<file path="src/rtl/fifo_pkg.sv">
// Shared types and defaults for the dual-clock FIFO read-side consumer.
package fifo_pkg;
  localparam int D_WIDTH_DEF = 8;

  typedef enum logic [1:0] {
    IDLE  = 2'd0,
    RUN   = 2'd1,
    DRAIN = 2'd2
  } rd_state_t;
endpackage

</file>
<file path="src/rtl/fifo_rd_skid.sv">
// Two-entry in-order output buffer; entry 0 is always the oldest word.
module fifo_rd_skid
  import fifo_pkg::*;
#(
  parameter int D_WIDTH = D_WIDTH_DEF
) (
  input  logic               rd_clk,
  input  logic               rd_rst,
  input  logic               i_push,
  input  logic [D_WIDTH-1:0] i_push_data,
  input  logic               i_pop,
  output logic [1:0]         o_count,
  output logic [D_WIDTH-1:0] o_head
);

  logic [D_WIDTH-1:0] r_ent0;
  logic [D_WIDTH-1:0] r_ent1;
  logic [1:0]         r_count;

  always_ff @(posedge rd_clk or negedge rd_rst) begin
    if (!rd_rst) begin
      r_ent0  <= '0;
      r_ent1  <= '0;
      r_count <= 2'd0;
    end else begin
      case ({i_push, i_pop})
        2'b10: begin
          if (r_count == 2'd0) r_ent0 <= i_push_data;
          else                 r_ent1 <= i_push_data;
          r_count <= r_count + 2'd1;
        end
        2'b01: begin
          r_ent0  <= r_ent1;
          r_count <= r_count - 2'd1;
        end
        2'b11: begin
          // Land and pop together: occupancy unchanged, new word goes to the tail.
          if (r_count == 2'd2) begin
            r_ent0 <= r_ent1;
            r_ent1 <= i_push_data;
          end else begin
            r_ent0 <= i_push_data;
          end
        end
        default: ;
      endcase
    end
  end

  assign o_count = r_count;
  assign o_head  = r_ent0;

endmodule

</file>
<file path="src/rtl/fifo_rd_stream.sv">
// FIFO read-side consumer: issues rd_en, absorbs the 1-cycle read latency in a
// 2-entry buffer and presents the words as a valid/ready stream.
//
// state | meaning
// IDLE  | not fetching, buffer empty
// RUN   | fetching from FIFO while buffer has room
// DRAIN | no new fetches; delivering buffered and in-flight words
module fifo_rd_stream
  import fifo_pkg::*;
#(
  parameter int D_WIDTH = D_WIDTH_DEF,
  parameter int CNT_W   = 16
) (
  input  logic               rd_clk,
  input  logic               rd_rst,
  input  logic               enable,
  input  logic               fifo_empty,
  input  logic [D_WIDTH-1:0] fifo_data,
  output logic               rd_en,
  output logic               m_valid,
  output logic [D_WIDTH-1:0] m_data,
  input  logic               m_ready,
  output logic               busy,
  output logic               drain_done,
  output logic [CNT_W-1:0]   word_cnt
);

  rd_state_t          r_state;
  rd_state_t          w_next;
  logic               r_in_flight;
  logic [CNT_W-1:0]   r_word_cnt;
  logic [1:0]         w_count;
  logic [D_WIDTH-1:0] w_head;
  logic               w_pop;
  logic [2:0]         w_occ;
  logic               w_drained;

  fifo_rd_skid #(.D_WIDTH(D_WIDTH)) u_skid (
    .rd_clk      (rd_clk),
    .rd_rst      (rd_rst),
    .i_push      (r_in_flight),
    .i_push_data (fifo_data),
    .i_pop       (w_pop),
    .o_count     (w_count),
    .o_head      (w_head)
  );

  assign m_valid = (w_count != 2'd0);
  assign m_data  = w_head;
  assign w_pop   = m_valid & m_ready;
  // Occupancy after this cycle; counting the pop lets rd_en sustain 1 word/cycle.
  assign w_occ     = {1'b0, w_count} + {2'b00, r_in_flight} - {2'b00, w_pop};
  assign w_drained = (w_count == 2'd0) & ~r_in_flight;

  always_ff @(posedge rd_clk or negedge rd_rst) begin
    if (!rd_rst) r_state <= IDLE;
    else         r_state <= w_next;
  end

  always_comb begin
    w_next = r_state;
    case (r_state)
      IDLE:    if (enable) w_next = RUN;
      RUN:     if (!enable) w_next = DRAIN;
      DRAIN: begin
        if (enable)         w_next = RUN;
        else if (w_drained) w_next = IDLE;
      end
      default: w_next = IDLE;
    endcase
  end

  always_comb begin
    rd_en      = 1'b0;
    busy       = 1'b0;
    drain_done = 1'b0;
    rd_en      = (r_state == RUN) & ~fifo_empty & (w_occ < 3'd2);
    busy       = (r_state != IDLE);
    drain_done = (r_state == DRAIN) & ~enable & w_drained;
  end

  always_ff @(posedge rd_clk or negedge rd_rst) begin
    if (!rd_rst) begin
      r_in_flight <= 1'b0;
      r_word_cnt  <= '0;
    end else begin
      r_in_flight <= rd_en;
      if (w_pop) r_word_cnt <= r_word_cnt + 1'b1;
    end
  end

  assign word_cnt = r_word_cnt;

endmodule
</file>
<file path="config.mk">
export PLATFORM = asap7
export DESIGN_NAME = fifo_rd_stream
export DESIGN_NICKNAME = d
export VERILOG_FILES = /design/src/rtl/fifo_pkg.sv /design/src/rtl/fifo_rd_skid.sv /design/src/rtl/fifo_rd_stream.sv
export SDC_FILE = /design/constraint.sdc
export NUM_CORES = 1
export LEC_CHECK = 0
export ABC_AREA = 1
export BUFFER_PORTS_ARGS = -buffer_cell BUFx4_ASAP7_75t_R
export CORE_UTILIZATION = 31
export CORNER = BC
export CTS_CLUSTER_DIAMETER = 5
export CTS_CLUSTER_SIZE = 16
export DETAILED_ROUTE_END_ITERATION = 10
export SLEW_MARGIN = 20
export SYNTH_ARGS = -nofsm -noshare
export SYNTH_HDL_FRONTEND = slang
export SYNTH_SLANG_ARGS = --single-unit
</file>
<file path="constraint.sdc">
# times in ps, capacitances in fF
create_clock -name rd_clk -period 195 [get_ports rd_clk]
set_clock_uncertainty 20 [all_clocks]
set_input_delay 39 -clock rd_clk [delete_from_list [all_inputs] [get_ports rd_clk]]
set_output_delay 39 -clock rd_clk [all_outputs]
set_load 1 [all_outputs]
</file>
==> results.json, run 1 <==
{
  "crit_path_end_kind": "output pin",
  "total_power_w": 0.00166,
  "synth_compound_area_frac": 0.133,
  "yosys.area_share.simple": 0.265,
  "synth_comb_area_leader": "simple AND/OR/NAND/NOR gates",
  "wl_m2_um": 218,
  "fp.dieH_um": 11.9,
  "critPathArrivalTime_ps": 178,
  "io_buffers": 40,
  "nets": 359,
  "mostFrequentLayoutCell": "INVx1",
  "yosys_warnings": 1,
  "postSynthCellCount": 218,
  "core_area_um2": 96.1,
  "ys_seq_area_frac": 0.460,
  "route.detailed.drc": 0,
  "clk_path_buf_depth": 2,
  "clock_sinks": 37,
  "fillers": 516,
  "power.density_nw_per_um2": 38300,
  "grt.total_usage": 0.0535,
  "die_area_um2": 142,
  "grt_max_degree": 38,
  "critPathMaxFanout": 3,
  "synthXorXnorAreaFrac": 0.0631,
  "worstHoldPathType": "primary input to flop",
  "path_cells": "NAND2x2, AND2x2, NAND2x2, OA211x2, BUFx6f",
  "fin_ws_ps": -41.6,
  "path_delay_family": "flip-flops",
  "io_pins": 41,
  "worstPathBufferInverterCount": 1,
  "drv_cap": 0,
  "slew_violations": 0,
  "timing.final.crit_share": 1.21,
  "clk_pin_slew_worst_paths_ps": 24,
  "finalHoldViolCount": 0,
  "max_freq_mhz": 4230,
  "cts_made_buffers": 5,
  "critical_path_class": "flop to output pin",
  "violations": "setup timing",
  "vdd_drop_max_v": 0.00738,
  "row_count": 36,
  "m4WireLength_um": 28,
  "drt_iter0_drc": 45,
  "routed.top_layer": "M5",
  "clk_latency_ps": 38,
  "dr.pass1.iters": 4,
  "gr-total-overflow": 0,
  "cp-start-kind": "flop",
  "dpl.hpwl_um": 427,
  "synth_seq_cells": 37,
  "cpMostUsedCell": "NAND2x2",
  "final_layout_size_suffix_gt1_frac": 0.375,
  "grt_pass1_wl_um": 966,
  "via_count": 2206,
  "tns_ps": -253,
  "max_stage_delay_ps": 56,
  "timing.hold.ws_ps": 7.49,
  "relSlewSlack": 0.743,
  "globalplace.congestion": 0.532,
  "syn-cell-area_um2": 30.5,
  "insertedDiodeCount": 0,
  "vias_per_cell": 5.26,
  "syn_area_per_cell_um2": 0.140,
  "h-tree-depth": 2,
  "fp.dieW_um": 11.9,
  "period_minus_slack_ps": 237,
  "start_util": 0.317,
  "setup_viol": 24,
  "first_global_vias": 2239,
  "area_growth_pct": 42.5,
  "synth_cell_type_count": 26,
  "worstMarginPinSlew_ps": 82.1,
  "final_util": 0.452,
  "leakage_nw": 23.8,
  "required_ps": 136,
  "wirelength_um": 566,
  "avgRoutedWirePerCell_um": 1.35,
  "m3WireLength_um": 280,
  "rsz0062_at_grt": "true",
  "layout_common_cells": "40 x INVx1, 37 x BUFx4, 37 x DFFASRHQNx1, 37 x TIEHIx1, 27 x NOR2x1",
  "crit_slowest_cell": "DFFASRHQNx1",
  "synth_fa_ha_area_frac": 0,
  "cts-root-buf": "BUFx2",
  "status": "complete, but fails checks",
  "ant_nets": 0,
  "cts_tree": "built",
  "dp_slack_ps": -9.33
}
## state kept, by name, indices dropped and copies added (netlist names)
| signal | flops |
|---|---|
| r_in_flight | 1 |
| r_state | 2 |
| u_skid.o_count | 2 |
| u_skid.o_head | 8 |
| u_skid.r_ent1 | 8 |
| word_cnt | 16 |
## metal layers
metal  GRT usage  vias to the layer above
M7             0                        -
M6             0                        0
M5        0.0246                        0
M4        0.0156                       35
M3         0.111                       82
M2         0.110                     1202
M1             -                      887
## cells by family (layout without fill, tap and decap cells)
family	count (synthesis)	after routing
compound gates	37	37
xor+xnor	12	12
buf+inv	47	140
flops	37	37
other cells	1	37
simple gates	84	84
## stage by stage
| step | std cells | instance area (um2) |
|---|---|---|
| after floorplan | 254 | 32.2 |
| after global placement | 389 | 40.4 |
| after detailed placement | 389 | 40.4 |
| after CTS | 412 | 42.8 |
| after global routing | 419 | 43.4 |
| final | 419 | 43.4 |
## path summary, 6_finish.rpt
path / startpoint / end / slack (ps) / depth (start not counted)
setup / recovery: u_skid.o_count[0] / rd_en / -42 / 5
hold / removal: enable / r_state[0] / 7 / 3
setup reg to reg: u_skid.o_count[0] / u_skid.o_head[2] / -13 / 8
hold reg to reg: u_skid.o_head[7] / u_skid.o_head[7] / 30 / 3
max in group asynchronous: rd_rst / u_skid.r_ent1[1] / 121 / 3
min in group asynchronous: rd_rst / r_state[0] / 8 / 3
## synthesized netlist by cell type, drive strengths merged
master / number / share of area
AND2: 6 / 0.017
AND3: 10 / 0.029
AND4: 2 / 0.0067
AO21: 10 / 0.029
AOI21: 3 / 0.011
AOI22: 2 / 0.0096
BUF: 2 / 0.0072
DFFASRHQN: 37 / 0.46
INV: 45 / 0.070
NAND2: 28 / 0.086
NAND3: 3 / 0.016
NOR2: 29 / 0.083
NOR3: 2 / 0.015
OA21: 2 / 0.0067
OA211: 1 / 0.0038
OAI21: 19 / 0.073
OR2: 1 / 0.0029
OR3: 1 / 0.0029
OR4: 2 / 0.0067
TIEHI: 1 / 0.0014
XOR2: 12 / 0.063
## report_power, final
group          total [W]  switching [W]  internal (W)
Combinational   0.000995       0.000482      0.000513
Sequential      0.000520      0.0000768      0.000443
Clock           0.000147      0.0000927     0.0000541
## repair_timing
item | 4_1_cts | 5_1_grt
setup buffers | 4 | 7
hold buffers | 11 | 1
gates resized for setup | 17 | 2
pin swaps | 7 | 6
hold endpoints to repair | 47 | 3
setup endpoints to repair | 8 | 29
## worst min-delay path, cell delays in order
cell    delay [ps]
BUFx2           10
BUFx4           18
OA21x2          12
## final cells by class
class / count / area (um2) / share of cell area
Clock buffer: 8 / 0.583 / 0.0134
Inverter: 45 / 2.17 / 0.0500
Multi-Input combinational cell: 133 / 14.3 / 0.329
Sequential cell: 37 / 14.0 / 0.323
Tap cell: 72 / 2.10 / 0.0483
Tie cell: 37 / 1.62 / 0.0373
Timing Repair Buffer: 87 / 8.65 / 0.199
(Power assumes the default switching activity.)
==> inputs of run 2 (changes only) <==
- BUFFER_PORTS_ARGS: -buffer_cell BUFx4_ASAP7_75t_R -> unset
- CORE_ASPECT_RATIO: unset -> 1.5
- DONT_BUFFER_PORTS: unset -> 1
==> run 2 against run 1 <==
  * The run ends with hold timing, setup timing unresolved
  * Sequential share of layout area increased by 2.9 points
  * Cell area decreased by 8.3%
  * Combinational power decreased by 20%
  * Setup slack improved by 12 ps
  * Die area increased by 0.59%
  * Clock power increased by 30%
  * Critical path type unchanged
==> results.json, run 2 (synthesis results as in run 1) <==
{
  "status": "complete, but fails checks",
  "violations": "hold timing, setup timing",
  "required_ps": 136,
  "largest_reg_flops": 16,
  "ff2ff_setup_slack_ps": -12,
  "clock_sinks": 37,
  "fin_ws_ps": -29.5,
  "fp.dieH_um": 14.1,
  "clk_pin_slew_worst_paths_ps": 17,
  "grt.total_usage": 0.0506,
  "stdcell_area_um2": 39.8,
  "first_global_vias": 1932,
  "path_delay_family": "flip-flops",
  "rsz0062_at_grt": "true",
  "m3WireLength_um": 289,
  "fillers": 482,
  "globalplace.congestion": 0.527,
  "wl_m2_um": 193,
  "critPathArrivalTime_ps": 165,
  "worstHoldPathType": "primary input to async pin",
  "power.density_nw_per_um2": 37900,
  "area_growth_pct": 30.7,
  "setup_viol": 20,
  "r2r-start": "u_skid.o_count[0]",
  "io_pins": 41,
  "io_buffers": 0,
  "row_count": 44,
  "drt_iter0_drc": 11,
  "layout_common_cells": "41 x INVx1, 37 x DFFASRHQNx1, 37 x TIEHIx1, 28 x NOR2x1, 23 x BUFx2",
  "wirelength_um": 559,
  "insertedDiodeCount": 0,
  "relSlewSlack": 0.634,
  "nets": 318,
  "finalHoldViolCount": 12,
  "final_util": 0.417,
  "drv_cap": 0,
  "crit_path_end_kind": "output pin",
  "leakage_nw": 19.8,
  "cts_tree": "built",
  "mostFrequentLayoutCell": "INVx1",
  "cts_made_buffers": 5,
  "clk_path_buf_depth": 2,
  "die_area_um2": 143,
  "seq_area_um2": 14.0,
  "cp-start-kind": "flop",
  "tns_ps": -173,
  "final_layout_size_suffix_gt1_frac": 0.291,
  "crit_slowest_cell": "DFFASRHQNx1",
  "ff2ff_path_depth": 9,
  "vdd_drop_max_v": 0.00849,
  "dr.pass1.iters": 2,
  "ant_nets": 0,
  "critical_path_class": "flop to output pin",
  "dp_slack_ps": 2.40,
  "worst_r2r_endpoint": "u_skid.o_head[5]",
  "vias_per_cell": 5.09,
  "slew_violations": 0,
  "worstMarginPinSlew_ps": 117,
  "grt_pass1_wl_um": 903,
  "start_util": 0.319,
  "max_freq_mhz": 4460,
  "worstPathBufferInverterCount": 2,
  "m4WireLength_um": 54,
  "critPathMaxFanout": 4,
  "grt_max_degree": 38,
  "h-tree-depth": 2,
  "multi_input_area_um2": 14.4,
  "timing.final.crit_share": 1.15,
  "period_minus_slack_ps": 224,
  "dpl.hpwl_um": 420,
  "place_area_um2": 36.0,
  "max_stage_delay_ps": 56,
  "cts-root-buf": "BUFx4",
  "clk_latency_ps": 41,
  "route.detailed.drc": 0,
  "timing.hold.ws_ps": -1.84,
  "gr-total-overflow": 0,
  "avgRoutedWirePerCell_um": 1.42,
  "core_area_um2": 95.6,
  "via_count": 2005,
  "path_cells": "INVx2, OA21x2, INVx1, OA211x2",
  "fp.dieW_um": 10.1
}
## run 2: changes by cell type in the layout (fill, tap and decap cells not counted), moves of 3 or more
cell / change
BUFx2: +3
BUFx3: -10
BUFx4: -32
BUFx6f: -5
## run 2: worst max-delay path by stage
stage                                  from           endpoint  slack [ps]  cells past startpoint
after floorplan           u_skid.o_count[0]              rd_en          -9                      4
after global routing      u_skid.o_count[0]              rd_en         -36                      4
after CTS                 u_skid.o_count[0]              rd_en         -31                      4
after detailed placement  u_skid.o_count[0]  u_skid.o_count[0]           2                      5
final                     u_skid.o_count[0]              rd_en         -29                      4
after global placement    u_skid.o_count[0]       word_cnt[15]           4                      5
## run 2: where the power goes
group / internal [W] / leakage (nW) / switching, W
clock: 0.0000903 / 0.647 / 0.000100
sequential: 0.000445 / 4.30 / 0.0000812
combinational: 0.000347 / 14.8 / 0.000445
## run 2: worst register-to-register path, delay by kind of cell (launching register included)
family | cells | stage delay, ps
compound gates | 2 | 20
buf+inv | 4 | 59
flops | 1 | 55
simple gates | 3 | 41
## run 2: cell type report
| type | instances | share of cell area |
|---|---|---|
| clock buffer | 6 | 0.0172 |
| timing repair buffer | 46 | 0.106 |
| inverter | 45 | 0.0542 |
| clock inverter | 2 | 0.00402 |
| tie | 37 | 0.0406 |
| multi-input combinational | 133 | 0.362 |
| tap | 88 | 0.0644 |
| sequential | 37 | 0.352 |
## run 2: metal layers
layer | GRT usage | share of wire
M5 | 0.0171 | 0.039
M7 | 0 | 0
M6 | 0 | 0
M4 | 0.0252 | 0.097
M3 | 0.110 | 0.52
M2 | 0.0945 | 0.35
## run 2: stage by stage
| step | total power [W] | hold WS [ps] | cells |
|---|---|---|---|
| 2_1_floorplan | 0.00112 | 2.10 | 254 |
| 3_5_place_dp | 0.00125 | 3.33 | 355 |
| 3_3_place_gp | 0.00124 | 3.31 | 355 |
| 5_1_grt | 0.00157 | 0.638 | 394 |
| 4_1_cts | 0.00148 | 0.0465 | 388 |
| 6_report | 0.00151 | -1.84 | 394 |
## run 2: what timing repair did
| item | 4_1_cts | 5_1_grt |
|---|---|---|
| resized for setup | 4 | 7 |
| hold buffers | 23 | 0 |
| pin swaps | 6 | 5 |
| setup endpoints to repair | 3 | 25 |
| setup buffers | 2 | 7 |
| hold endpoints to repair | 58 | 0 |
==> inputs of run 3 (changes only) <==
- SKIP_CTS_REPAIR_TIMING: unset -> 1
==> run 3 against run 2 <==
  * The flow finishes with violations (setup timing)
  * Sequential cell count did not move
  * Critical path depth did not move
  * Non-clock buffer count did not move
  * Global-route usage fell by 0.21 points
  * First-iteration DRC count fell by 18%
  * Maximum frequency fell by 0.99%
  * Clock power barely moved
  * Cell area fell by 0.37%
  * Via count rose by 1.2%
  * Setup slack got worse by 2.3 ps
  * Die area did not move
  * Cell count did not move
  * Largest cell class unchanged
  * Highest routed layer unchanged
==> results.json, run 3 (synthesis results as in run 1) <==
{
  "status": "complete, but fails checks",
  "violations": "setup timing",
  "largest_reg_flops": 16,
  "wirelength_um": 557,
  "max_stage_delay_ps": 55,
  "grt_max_degree": 38,
  "insertedDiodeCount": 0,
  "relSlewSlack": 0.574,
  "worstHoldPathType": "primary input to flop",
  "cts-root-buf": "BUFx4",
  "rsz0062_at_grt": "true",
  "ant_nets": 0,
  "vias_per_cell": 5.15,
  "gr-total-overflow": 0,
  "leakage_nw": 19.6,
  "critPathMaxFanout": 5,
  "clk_pin_slew_worst_paths_ps": 18,
  "h-tree-depth": 2,
  "die_area_um2": 143,
  "core_area_um2": 95.6,
  "avgRoutedWirePerCell_um": 1.41,
  "finalHoldViolCount": 0,
  "clk_latency_ps": 41,
  "crit_slowest_cell": "DFFASRHQNx1",
  "fp.dieH_um": 14.1,
  "globalplace.congestion": 0.527,
  "final_util": 0.415,
  "io_buffers": 0,
  "fin_ws_ps": -31.7,
  "worstPathBufferInverterCount": 2,
  "grt.total_usage": 0.0486,
  "row_count": 44,
  "clk_path_buf_depth": 2,
  "io_pins": 41,
  "mostFrequentLayoutCell": "INVx1",
  "start_util": 0.319,
  "drv_cap": 0,
  "dpl.hpwl_um": 420,
  "timing.final.crit_share": 1.16,
  "vdd_drop_max_v": 0.00908,
  "path_delay_family": "flip-flops",
  "nets": 318,
  "worstMarginPinSlew_ps": 136,
  "via_count": 2029,
  "dr.pass1.iters": 4,
  "area_growth_pct": 30.2,
  "crit_path_end_kind": "output pin",
  "grt_pass1_wl_um": 859,
  "slew_violations": 0,
  "cp-start-kind": "flop",
  "dp_slack_ps": 2.40,
  "clock_sinks": 37,
  "cts_made_buffers": 5,
  "critPathArrivalTime_ps": 168,
  "final_layout_size_suffix_gt1_frac": 0.291,
  "first_global_vias": 1773,
  "required_ps": 136,
  "route.detailed.drc": 0,
  "power.density_nw_per_um2": 37800,
  "drt_iter0_drc": 9,
  "path_cells": "INVx2, OA21x2, INVx1, OA211x2",
  "layout_common_cells": "41 x INVx1, 37 x DFFASRHQNx1, 37 x TIEHIx1, 27 x NOR2x1, 24 x BUFx2",
  "cts_tree": "built",
  "period_minus_slack_ps": 227,
  "critical_path_class": "flop to output pin",
  "max_freq_mhz": 4410,
  "fp.dieW_um": 10.1,
  "setup_viol": 20
}
run 3: cell types whose count changed in the layout (fill, tap and decap cells not counted):
cell     delta
NAND3x2     -1
BUFx2       +1
NOR2x2      +1
BUFx6f      -1
NOR2x1      -1
NAND3x1     +1
run 3: per-stage QoR:
stage / total power (W) / cell area (um2) / setup TNS (ps) / hold WS (ps) / instances
2_1_floorplan: 0.00112 / 32.2 / -89.6 / 2.10 / 254
3_3_place_gp: 0.00124 / 36.0 / 0 / 3.31 / 355
3_5_place_dp: 0.00125 / 36.0 / 0 / 3.33 / 355
4_1_cts: 0.00144 / 36.8 / -69.1 / -43.0 / 363
5_1_grt: 0.00156 / 39.7 / -287 / 0.462 / 394
6_report: 0.00150 / 39.7 / -153 / 1.37 / 394
run 3: per-layer routing:
metal  vias up  global-route usage  wire (um)
M7           -                   0          0
M6           0                   0          0
M5           0              0.0186         21
M4          21              0.0287         60
M3         105               0.102        286
M2        1098              0.0889        188
M1         805                   -          -
run 3: final timing paths:
kind	startpoint	end	slack (ps)	depth (start not counted)
max	u_skid.o_count[0]	rd_en	-32	4
min	enable	r_state[0]	1	3
max reg2reg	u_skid.o_count[0]	u_skid.o_head[5]	-10	9
min reg2reg	u_skid.r_ent1[4]	u_skid.o_head[4]	28	3
max in group asynchronous	rd_rst	r_in_flight	115	2
min in group asynchronous	rd_rst	u_skid.o_head[3]	3	2
run 3: cell type report:
class                           count  area (um2)
Fill cell                         481        55.9
Multi-Input combinational cell    133        14.3
Sequential cell                    37        14.0
Timing Repair Buffer               46        4.14
Tap cell                           88        2.57
Inverter                           45        2.16
Tie cell                           37        1.62
Clock buffer                        6       0.685
Clock inverter                      2       0.160
run 3: worst register-to-register path, stage delays in order (launching register included):
cell         delay, ps
DFFASRHQNx1         55
NAND2x2             11
BUFx3               16
NAND2x2             16
BUFx6f              17
INVx6                6
NAND2x2             12
BUFx6f              19
OAI21x1             11
OAI21x1             10
run 3: report_power, final:
group          internal [W]  leakage [nW]  switching (W)
registers          0.000444          4.30      0.0000811
logic              0.000340          14.7       0.000441
clock network     0.0000904         0.647       0.000102
total              0.000875          19.6       0.000624
